### config.mk
export PLATFORM = ihp-sg13g2
export DESIGN_NAME = reset_sequencer
export DESIGN_NICKNAME = d
export VERILOG_FILES = /design/src/rtl/reset_pkg.sv /design/src/rtl/reset_sync.sv /design/src/rtl/reset_sequencer.sv
export SDC_FILE = /design/constraint.sdc
export NUM_CORES = 1
export LEC_CHECK = 0
export ABC_AREA = 0
export BUFFER_PORTS_ARGS = -buffer_cell sg13g2_buf_2
export CORE_AREA = 22 22 85 88
export DETAILED_ROUTE_END_ITERATION = 8
export DIE_AREA = 0 0 107 110
export SETUP_SLACK_MARGIN = 0.2
export SLEW_MARGIN = 0
export SYNTH_ARGS = -nofsm -noshare
export SYNTH_HDL_FRONTEND = slang
export SYNTH_SLANG_ARGS = --single-unit
### constraint.sdc
create_clock -name clk -period 1.1 [get_ports clk]
set_clock_uncertainty 0.1 [all_clocks]
set_input_delay 0.11 -clock clk [delete_from_list [all_inputs] [get_ports clk]]
set_output_delay 0.11 -clock clk [all_outputs]
set_load 0.05 [all_outputs]
### src/rtl/reset_pkg.sv
// reset_pkg: shared state type and width helper for the reset sequencer.
package reset_pkg;
  typedef enum logic [1:0] {HOLD, RELEASE, RUN} rst_seq_state_t;
  function automatic int cnt_width(input int a, input int b);
    return $clog2((a > b ? a : b) + 1);
  endfunction
endpackage

### src/rtl/reset_sync.sv
// reset_sync: asynchronous-assert, synchronous-release reset synchronizer.
module reset_sync #(
  parameter bit INPUT_POLARITY = 1'b1,
  parameter bit OUTPUT_POLARITY = 1'b1,
  parameter int STAGES = 2
) (
  input  logic clk,
  input  logic arst,
  output logic srst
);
  logic act;
  logic [STAGES-1:0] sync;
  assign act = arst == INPUT_POLARITY;
  always_ff @(posedge clk or posedge act)
    if (act) sync <= '1;
    else sync <= {sync[STAGES-2:0], 1'b0};
  assign srst = OUTPUT_POLARITY ? sync[STAGES-1] : ~sync[STAGES-1];
endmodule

### src/rtl/reset_sequencer.sv
// reset_sequencer: ordered, synchronously released staged resets from an async
// reset input and a level-sensitive software reset request.
module reset_sequencer
  import reset_pkg::*;
#(
  parameter int NUM_STAGES = 3,
  parameter int MIN_ASSERT = 8,
  parameter int STAGE_DELAY = 16,
  parameter bit OUTPUT_POLARITY = 1'b1
) (
  input  logic                  clk,
  input  logic                  async_reset_i,
  input  logic                  sw_reset_req_i,
  output logic                  sw_reset_ack_o,
  output logic [NUM_STAGES-1:0] reset_o,
  output logic                  ready_o
);
  localparam int CW = cnt_width(MIN_ASSERT, STAGE_DELAY);
  localparam int IW = $clog2(NUM_STAGES + 1);
  if (NUM_STAGES < 1 || MIN_ASSERT < 1 || STAGE_DELAY < 1) begin : g_bad_params
    $error("reset_sequencer: NUM_STAGES, MIN_ASSERT and STAGE_DELAY must be >= 1");
  end
  logic rst_int;
  rst_seq_state_t state, state_n;
  logic [CW-1:0] cnt, cnt_n;
  logic [IW-1:0] idx, idx_n;
  logic [NUM_STAGES-1:0] asrt, asrt_n;
  logic req_q, ack;
  reset_sync #(.INPUT_POLARITY(1'b1), .OUTPUT_POLARITY(1'b1), .STAGES(2)) u_sync (
    .clk(clk),
    .arst(async_reset_i),
    .srst(rst_int)
  );
  always_ff @(posedge clk or posedge rst_int)
    if (rst_int) begin
      state <= HOLD;
      cnt <= '0;
      idx <= '0;
      asrt <= '1;
      req_q <= 1'b0;
      ack <= 1'b0;
    end else begin
      state <= state_n;
      cnt <= cnt_n;
      idx <= idx_n;
      asrt <= asrt_n;
      req_q <= sw_reset_req_i;
      ack <= sw_reset_req_i & ~req_q;
    end
  // A request wins over any release due on the same edge; the first low sample
  // after a request does not count toward the hold time.
  always_comb begin
    state_n = state;
    cnt_n = cnt;
    idx_n = idx;
    asrt_n = asrt;
    if (sw_reset_req_i) begin
      state_n = HOLD;
      cnt_n = '0;
      idx_n = '0;
      asrt_n = '1;
    end else if (state == HOLD && !req_q) begin
      if (cnt == CW'(MIN_ASSERT - 1)) begin
        cnt_n = '0;
        asrt_n = asrt & ~(NUM_STAGES'(1) << idx);
        idx_n = idx + 1'b1;
        state_n = NUM_STAGES == 1 ? RUN : RELEASE;
      end else cnt_n = cnt + 1'b1;
    end else if (state == RELEASE) begin
      if (cnt == CW'(STAGE_DELAY - 1)) begin
        cnt_n = '0;
        asrt_n = asrt & ~(NUM_STAGES'(1) << idx);
        idx_n = idx + 1'b1;
        state_n = idx == IW'(NUM_STAGES - 1) ? RUN : RELEASE;
      end else cnt_n = cnt + 1'b1;
    end
  end
  assign reset_o = OUTPUT_POLARITY ? asrt : ~asrt;
  assign ready_o = state == RUN;
  assign sw_reset_ack_o = ack;
endmodule

==> reports/metrics.cfg, run 1 <==
[synth]
synth-seq-area-share=0.5959
syn_area_um2=1315
syn_area_per_cell_um2=18.02
synthTopCellsByCount=dfrbpq_1, nor2_1, nor2b_1
synth_most_common_cell=dfrbpq_1
synth_top_cell_by_area=dfrbpq_1
synth_ff_type=dfrbpq_1
ys_ff_latch=16
synth.distinct_cells=22
ys_top_cells_by_area=dfrbpq_1, nor2b_1, nor2_1, a21oi_1, mux2_1
syn_nets=76
synth_top_area_frac=0.5959
synth_warnings=1
synthCells=73

[setup_path]
reg2reg_depth=5
cp_common_cell=o21ai_1
regToRegSetupSlack_ns=0.13
crit_path_start_kind=register
worstPathMaxFanout=7
r2r-end=idx[1]
crit_type=reg -> reg
endpoint_kind=register
rr_startpoint=state[0]
slowest_delay_ns=0.19
crit_arrival_ns=0.93
path_cells=or2_1 -> o21ai_1 -> buf_2 -> nand4_1 -> o21ai_1
slowest_stage=dfrbpq_2
cp.required_ns=1.06

[route]
avgViaCountPerCell=5.396
drt-pass1-iter-count=4
drc=0
top_layer=Metal4
metal2Wirelength_mm=1.218
drtIter0Drc=45
dr_wl_metal3_um=908
wl_metal4_um=35
wl_per_cell_um=20.40
num_vias=572
ant_nets=0
routed_wirelength_mm=2.162

[sta]
setup_tns_ns=0
slew_headroom=0.9265
drv_slew=0
finalSetupViolCount=0
layout_min_cycle_time_ns=0.9718
finalHoldViolCount=0
timing.final.ws_setup_ns=0.1282
tightest_slew_ns=0.1844
fanout_violations=0
timing.fmax_mhz=1029
rsz0062_at_grt=yes
post-route-period-util=0.8835

[clock_network]
clockRootBuffer=buf_2
cts_buffers=5
htree_levels=2
cts_tree=done
clkTransAtPathRegs_ns=0.05
cts_sinks=16
clk_path_buf_depth=2
clkLatencyLatePin_ns=0.18

[layout]
multi_input_area_um2=509.8
finalNonFillerCells=106
drive_gt1_frac=0.2547
regArea_um2=791.1
area_delta_synth_final_pct=24.83
num_antenna_cells=0
nFillCells=261
finalNetCount=108

[global_route]
grt_max_degree=9
globalRoute.totalOverflow=0
globalRouteTotalUtil=0.02777
antenna_found_initial=0
grt_pass1_wl_mm=3.384
grt_pass1_vias=581

[floorplan]
initial_core_util=0.3256
core_um2=4041
tap_cells=0
die-area_um2=11770
die_h_um=110
rows=17
fp.dieW_um=107
ios=8

[power]
total_power_w=0.001120
p_per_area_nw_per_um2=681.9
p_leak_nw=155.2
vdd_drop_max_mv=3.178

[placed_design]
port_buffers=7
dp.cells=84
hpwl_mm=1.478
gp_congestion=0.4667
dpl_worst_slack_ns=0.05834

[min_path]
hold_path_class=in -> async

[run]
maxCapViolCount=0

[run_status]
status=complete, no violations

-- layer usage --
| metal | track usage | up-vias |
|---|---|---|
| Metal1 | - | 316 |
| Metal2 | 0.07271 | 250 |
| Metal3 | 0.04172 | 6 |
| Metal4 | 0 | 0 |
| Metal5 | 0 | - |
-- cell usage in the layout, fill, tap and decap left out, drive strengths merged --
master / netlist / final
nor2: 7 / 7
nor2b: 8 / 8
inv: 5 / 5
buf: 2 / 33
and4: 1 / 1
nand4: 2 / 2
xnor2: 1 / 1
and2: 1 / 1
nand2b: 2 / 2
a21oi: 5 / 5
nand3: 4 / 4
o21ai: 3 / 3
xor2: 2 / 2
nor3: 2 / 2
tiehi: 1 / 1
and3: 2 / 2
dlygate4sd3: 0 / 2
nand2: 4 / 4
dfrbpq: 16 / 16
or2: 2 / 2
mux2: 2 / 2
or3: 1 / 1
-- where the power goes --
part | switching (W) | internal (W)
Combinational | 0.0000315 | 0.0000289
Sequential | 0.00000565 | 0.000798
Clock | 0.000136 | 0.000120
Total | 0.000173 | 0.000947
-- timing repair --
item	in CTS	in global routing
gates resized for setup	8	5
hold endpoints to repair	2	0
setup buffers	6	6
pin swaps	7	5
endpoints found under the setup margin	10	11
hold buffers	2	0
gates cloned	0	0
-- flip-flops by register name, summed over array words and instances (netlist names) --
signal,flops
cnt,5
reset_o,3
idx,2
state,2
u_sync.sync,2
req_q,1
sw_reset_ack_o,1
-- worst max-delay path: cells and delay by family (launching register included) --
family | cells | cell delay, ns
flops | 1 | 0.19
compound gates | 2 | 0.17
simple gates | 2 | 0.26
buf+inv | 1 | 0.14
-- kinds of logic after synthesis --
group | count (synthesis) | synth area share
simple gates | 36 | 0.2510
buf+inv | 7 | 0.03172
xor+xnor | 3 | 0.03310
mux | 2 | 0.02759
compound gates | 8 | 0.05517
other cells | 1 | 0.005517
flops | 16 | 0.5959
-- final cells by class --
cell class                      instances  area share
Clock buffer                            8     0.04088
Tie cell                                1    0.004420
Multi-Input combinational cell         49      0.3105
Inverter                                5     0.01657
Sequential cell                        16      0.4818
Timing Repair Buffer                   27      0.1459
-- worst max-delay path by stage --
stage              from         end  slack (ns)  cells after the start
6_report       state[0]      idx[1]        0.13                      5
5_1_grt        state[0]      idx[1]        0.05                      5
4_1_cts        state[0]      idx[1]        0.13                      5
3_5_place_dp   state[0]      idx[1]        0.06                      5
3_3_place_gp      req_q      idx[0]        0.12                      5
2_1_floorplan  state[0]  reset_o[1]        0.13                      4
-- stage by stage --
step / hold WS, ns / util / instance area (um2)
3_5_place_dp: 0.08905 / 0.3493 / 1412
5_1_grt: 0.02846 / 0.4064 / 1642
3_3_place_gp: 0.08726 / 0.3493 / 1412
2_1_floorplan: 0.04223 / - / 1334
6_report: 0.04022 / 0.4064 / 1642
4_1_cts: 0.03645 / 0.3902 / 1577
No activity file was read; power rests on OpenSTA's default activity.
==> run 2, diff against run 1 <==
--- a/config.mk
+++ b/config.mk
@@ -10,7 +10,7 @@
 export CORE_AREA = 22 22 85 88
 export DETAILED_ROUTE_END_ITERATION = 8
 export DIE_AREA = 0 0 107 110
-export SETUP_SLACK_MARGIN = 0.2
+export SETUP_SLACK_MARGIN = 0.15
 export SLEW_MARGIN = 0
 export SYNTH_ARGS = -nofsm -noshare
 export SYNTH_HDL_FRONTEND = slang
==> reports/metrics.cfg, run 2 (synthesis gave the netlist of run 1 again) <==
[setup_path]
reg2reg_depth=6
cp.required_ns=1.06
regToRegSetupSlack_ns=0.1
slowest_stage=dfrbpq_2
cp_common_cell=o21ai_1
path_delay_family=simple AND/OR/NAND/NOR gates
crit_arrival_ns=0.96
r2r-end=reset_o[1]
endpoint_kind=register
path_buf_inv=2
rr_startpoint=state[0]
crit_path_start_kind=register
crit_type=reg -> reg
path_cells=buf_1 -> nand2_1 -> o21ai_1 -> buf_2 -> nand4_1 -> o21ai_1
worstPathMaxFanout=7
slowest_delay_ns=0.20

[layout]
num_antenna_cells=0
largest_reg_flops=5
largest_register=cnt
area_delta_synth_final_pct=20.28
layout_common_cells=buf_2, buf_1, dfrbpq_1
finalNetCount=101
drive_gt1_frac=0.2727
final_common_cell=buf_2
finalNonFillerCells=99
nFillCells=266

[route]
wl_per_cell_um=20.98
ant_nets=0
drc=0
drt-pass1-iter-count=2
drtIter0Drc=38
num_vias=530
routed_wirelength_mm=2.077
avgViaCountPerCell=5.354

[clock_network]
cts_buffers=5
clockRootBuffer=buf_2
clk_path_buf_depth=2
clkTransAtPathRegs_ns=0.05
cts_tree=done
cts_sinks=16
clkLatencyLatePin_ns=0.19
htree_levels=2

[sta]
finalHoldViolCount=0
setup_tns_ns=0
timing.fmax_mhz=998.0
fanout_violations=0
tightest_slew_ns=0.2104
rsz0062_at_grt=yes
layout_min_cycle_time_ns=1.002
slew_headroom=0.9161
timing.final.ws_setup_ns=0.09795
finalSetupViolCount=0
drv_slew=0
post-route-period-util=0.9110

[run_status]
status=complete, no violations

[floorplan]
ios=8
fp.dieW_um=107
tap_cells=0
initial_core_util=0.3256
core_um2=4041
die_h_um=110
rows=17
die-area_um2=11770

[placed_design]
dpl_worst_slack_ns=0.05983
port_buffers=7
dp.cells=83
gp_congestion=0.4563
hpwl_mm=1.440

[global_route]
grt_pass1_vias=526
globalRoute.totalOverflow=0
grt_pass1_wl_mm=3.124
antenna_found_initial=0
globalRouteTotalUtil=0.02552
grt_max_degree=9

[min_path]
hold_path_class=in -> async

[power]
p_per_area_nw_per_um2=705.9
vdd_drop_max_mv=2.035
p_leak_nw=157.9
total_power_w=0.001117

[run]
maxCapViolCount=0

run 2: per-stage QoR:
step / util / hold slack (ns) / area (um2)
4_1_cts: 0.3799 / 0.03913 / 1535
5_1_grt: 0.3916 / 0.02536 / 1582
6_report: 0.3916 / 0.04163 / 1582
3_5_place_dp: 0.3511 / 0.09270 / 1419
3_3_place_gp: 0.3511 / 0.08948 / 1419
2_1_floorplan: - / 0.04223 / 1319
run 2: power by group:
| part | internal [W] | total [W] | switching, W |
|---|---|---|---|
| registers | 0.000799 | 0.000807 | 0.00000791 |
| clock network | 0.000120 | 0.000251 | 0.000130 |
| logic | 0.0000289 | 0.0000587 | 0.0000298 |
| total | 0.000949 | 0.00112 | 0.000168 |
run 2: layout make-up:
cell class                 count  area [um2]  share of cell area
clock buffer                   8       67.13             0.04243
inverter                       5       27.22             0.01720
multi-input combinational     49       497.1              0.3142
sequential                    16       794.7              0.5023
tie                            1       7.258            0.004587
timing repair buffer          20       188.7              0.1193
run 2: worst max-delay path by stage:
stage,startpoint,to,slack [ns],depth (start not counted)
floorplan,state[0],reset_o[1],0.13,4
finish,state[0],reset_o[1],0.1,6
global placement,state[0],reset_o[1],0.09,5
detailed placement,state[0],reset_o[1],0.06,5
global route,state[0],reset_o[1],0.04,6
CTS,state[0],reset_o[1],0.11,5
run 2: worst register-to-register path: stages, from the launching register on:
cell and delay, ns:
dfrbpq_2 0.20, buf_1 0.09, nand2_1 0.08, o21ai_1 0.06
buf_2 0.13, nand4_1 0.15, o21ai_1 0.07
run 2: per-layer routing:
metal	GRT usage	wire, um	part of all wire
Metal2	0.07067	1318	0.63
Metal3	0.03535	749	0.36
Metal4	0	10	0.0048
Metal5	0	0	0
run 2: what timing repair did:
item	4_1_cts	5_1_grt
gates resized for setup	7	5
pin swaps	5	10
hold endpoints to repair	4	0
endpoints found under the setup margin	9	10
setup buffers	3	4
hold buffers	1	0
==> run 3, diff against run 2 <==
--- a/config.mk
+++ b/config.mk
@@ -6,7 +6,7 @@
 export NUM_CORES = 1
 export LEC_CHECK = 0
 export ABC_AREA = 0
-export BUFFER_PORTS_ARGS = -buffer_cell sg13g2_buf_2
+export BUFFER_PORTS_ARGS = -buffer_cell sg13g2_buf_4
 export CORE_AREA = 22 22 85 88
 export DETAILED_ROUTE_END_ITERATION = 8
 export DIE_AREA = 0 0 107 110
==> reports/metrics.cfg, run 3 (synthesis gave the netlist of run 1 again) <==
[placed_design]
gp_congestion=0.4565
hpwl_mm=1.344
place_area_um2=1457
port_buffers=7
dp.cells=83

[route]
routed_wirelength_mm=2.020
drc=0
ant_nets=0
drt-pass1-iter-count=3
avgViaCountPerCell=5.381
drtIter0Drc=26
wl_per_cell_um=19.24
num_vias=565

[min_path]
hold_path_class=in -> reg

[global_route]
globalRouteTotalUtil=0.02579
antenna_found_initial=0
grt_pass1_wl_mm=3.139
globalRoute.totalOverflow=0
grt_pass1_vias=569
grt_max_degree=9

[setup_path]
regToRegSetupSlack_ns=0.08
reg2reg_depth=5
r2r-end=idx[0]
crit_arrival_ns=1.00
crit_type=reg -> reg
rr_startpoint=cnt[0]
endpoint=idx[0]
crit_path_start_kind=register
cp.required_ns=1.07
endpoint_kind=register
worstPathMaxFanout=6
crit_start=cnt[0]

[clock_network]
clockRootBuffer=buf_2
clkTransAtPathRegs_ns=0.05
clkLatencyLatePin_ns=0.19
cts_tree=done
htree_levels=2
clk_path_buf_depth=2
cts_buffers=5
cts_sinks=16

[layout]
finalNetCount=107
num_antenna_cells=0
largest_reg_flops=5
largest_register=cnt
drive_gt1_frac=0.2762
nFillCells=249
final_common_cell=buf_1
layout_common_cells=buf_1, dfrbpq_1, buf_2
fin_area_um2=1696
finalNonFillerCells=105
area_delta_synth_final_pct=28.97
fin_util=0.4198

[sta]
rsz0062_at_grt=yes
slew_headroom=0.9128
fanout_violations=0
setup_tns_ns=0
timing.fmax_mhz=978.5
drv_slew=0
finalSetupViolCount=0
finalHoldViolCount=0
post-route-period-util=0.9291
layout_min_cycle_time_ns=1.022
tightest_slew_ns=0.2185

[power]
p_per_area_nw_per_um2=661.0
p_leak_nw=154.8
vdd_drop_max_mv=2.714

[floorplan]
die-area_um2=11770
core_um2=4041
fp.dieW_um=107
rows=17
initial_core_util=0.3256
tap_cells=0
ios=8
die_h_um=110

[run_status]
status=complete, no violations

[run]
maxCapViolCount=0

[run 3: per-layer routing]
metal	GRT usage	vias up	wire length, um
Metal1	-	313	-
Metal2	0.06413	244	1237
Metal4	0	0	17
Metal3	0.04140	8	765
Metal5	0	-	0
[run 3: timing repair]
item | 4_1_cts | 5_1_grt
setup buffers | 7 | 6
hold buffers | 1 | 0
pin swaps | 6 | 10
resized for setup | 6 | 10
hold endpoints to repair | 2 | 0
setup endpoints to repair | 8 | 12
[run 3: worst min path at each step]
stage	startpoint	endpoint	cells past startpoint
after floorplan	sw_reset_req_i	req_q	0
final	sw_reset_req_i	reset_o[1]	2
after CTS	sw_reset_req_i	reset_o[1]	2
after global routing	sw_reset_req_i	reset_o[1]	2
after detailed placement	u_sync.sync[0]	u_sync.sync[1]	0
after global placement	u_sync.sync[0]	u_sync.sync[1]	0
[run 3: area by class of cell]
type / count / area (um2) / area share
tie cells: 1 / 7.258 / 0.004278
flip-flops and latches: 16 / 791.1 / 0.4663
repair buffers: 26 / 297.6 / 0.1754
multi-input cells: 49 / 506.2 / 0.2984
clock buffers: 8 / 67.13 / 0.03957
inverters: 5 / 27.22 / 0.01604
[run 3: through the flow]
step	worst slack, ns	hold WS (ns)	power [W]
final	0.07799	0.006654	0.001121
after global routing	0.02246	0.01021	0.001157
after CTS	0.1175	0.007420	0.001115
after detailed placement	0.06764	0.09015	0.0008635
after global placement	0.08267	0.08891	0.0008625
after floorplan	0.1309	0.04223	0.0008432
[run 3: worst max-delay path, stage by stage, from the launching register on]
cell      delay [ns]
dfrbpq_2        0.20
nor2b_2         0.13
and3_2          0.19
buf_1           0.10
nand2_1         0.06
mux2_1          0.13
[run 3: where the power goes]
part	total [W]	switching, W	internal [W]
clock	0.000250	0.000130	0.000120
sequential	0.000806	0.00000771	0.000798
combinational	0.0000654	0.0000313	0.0000341
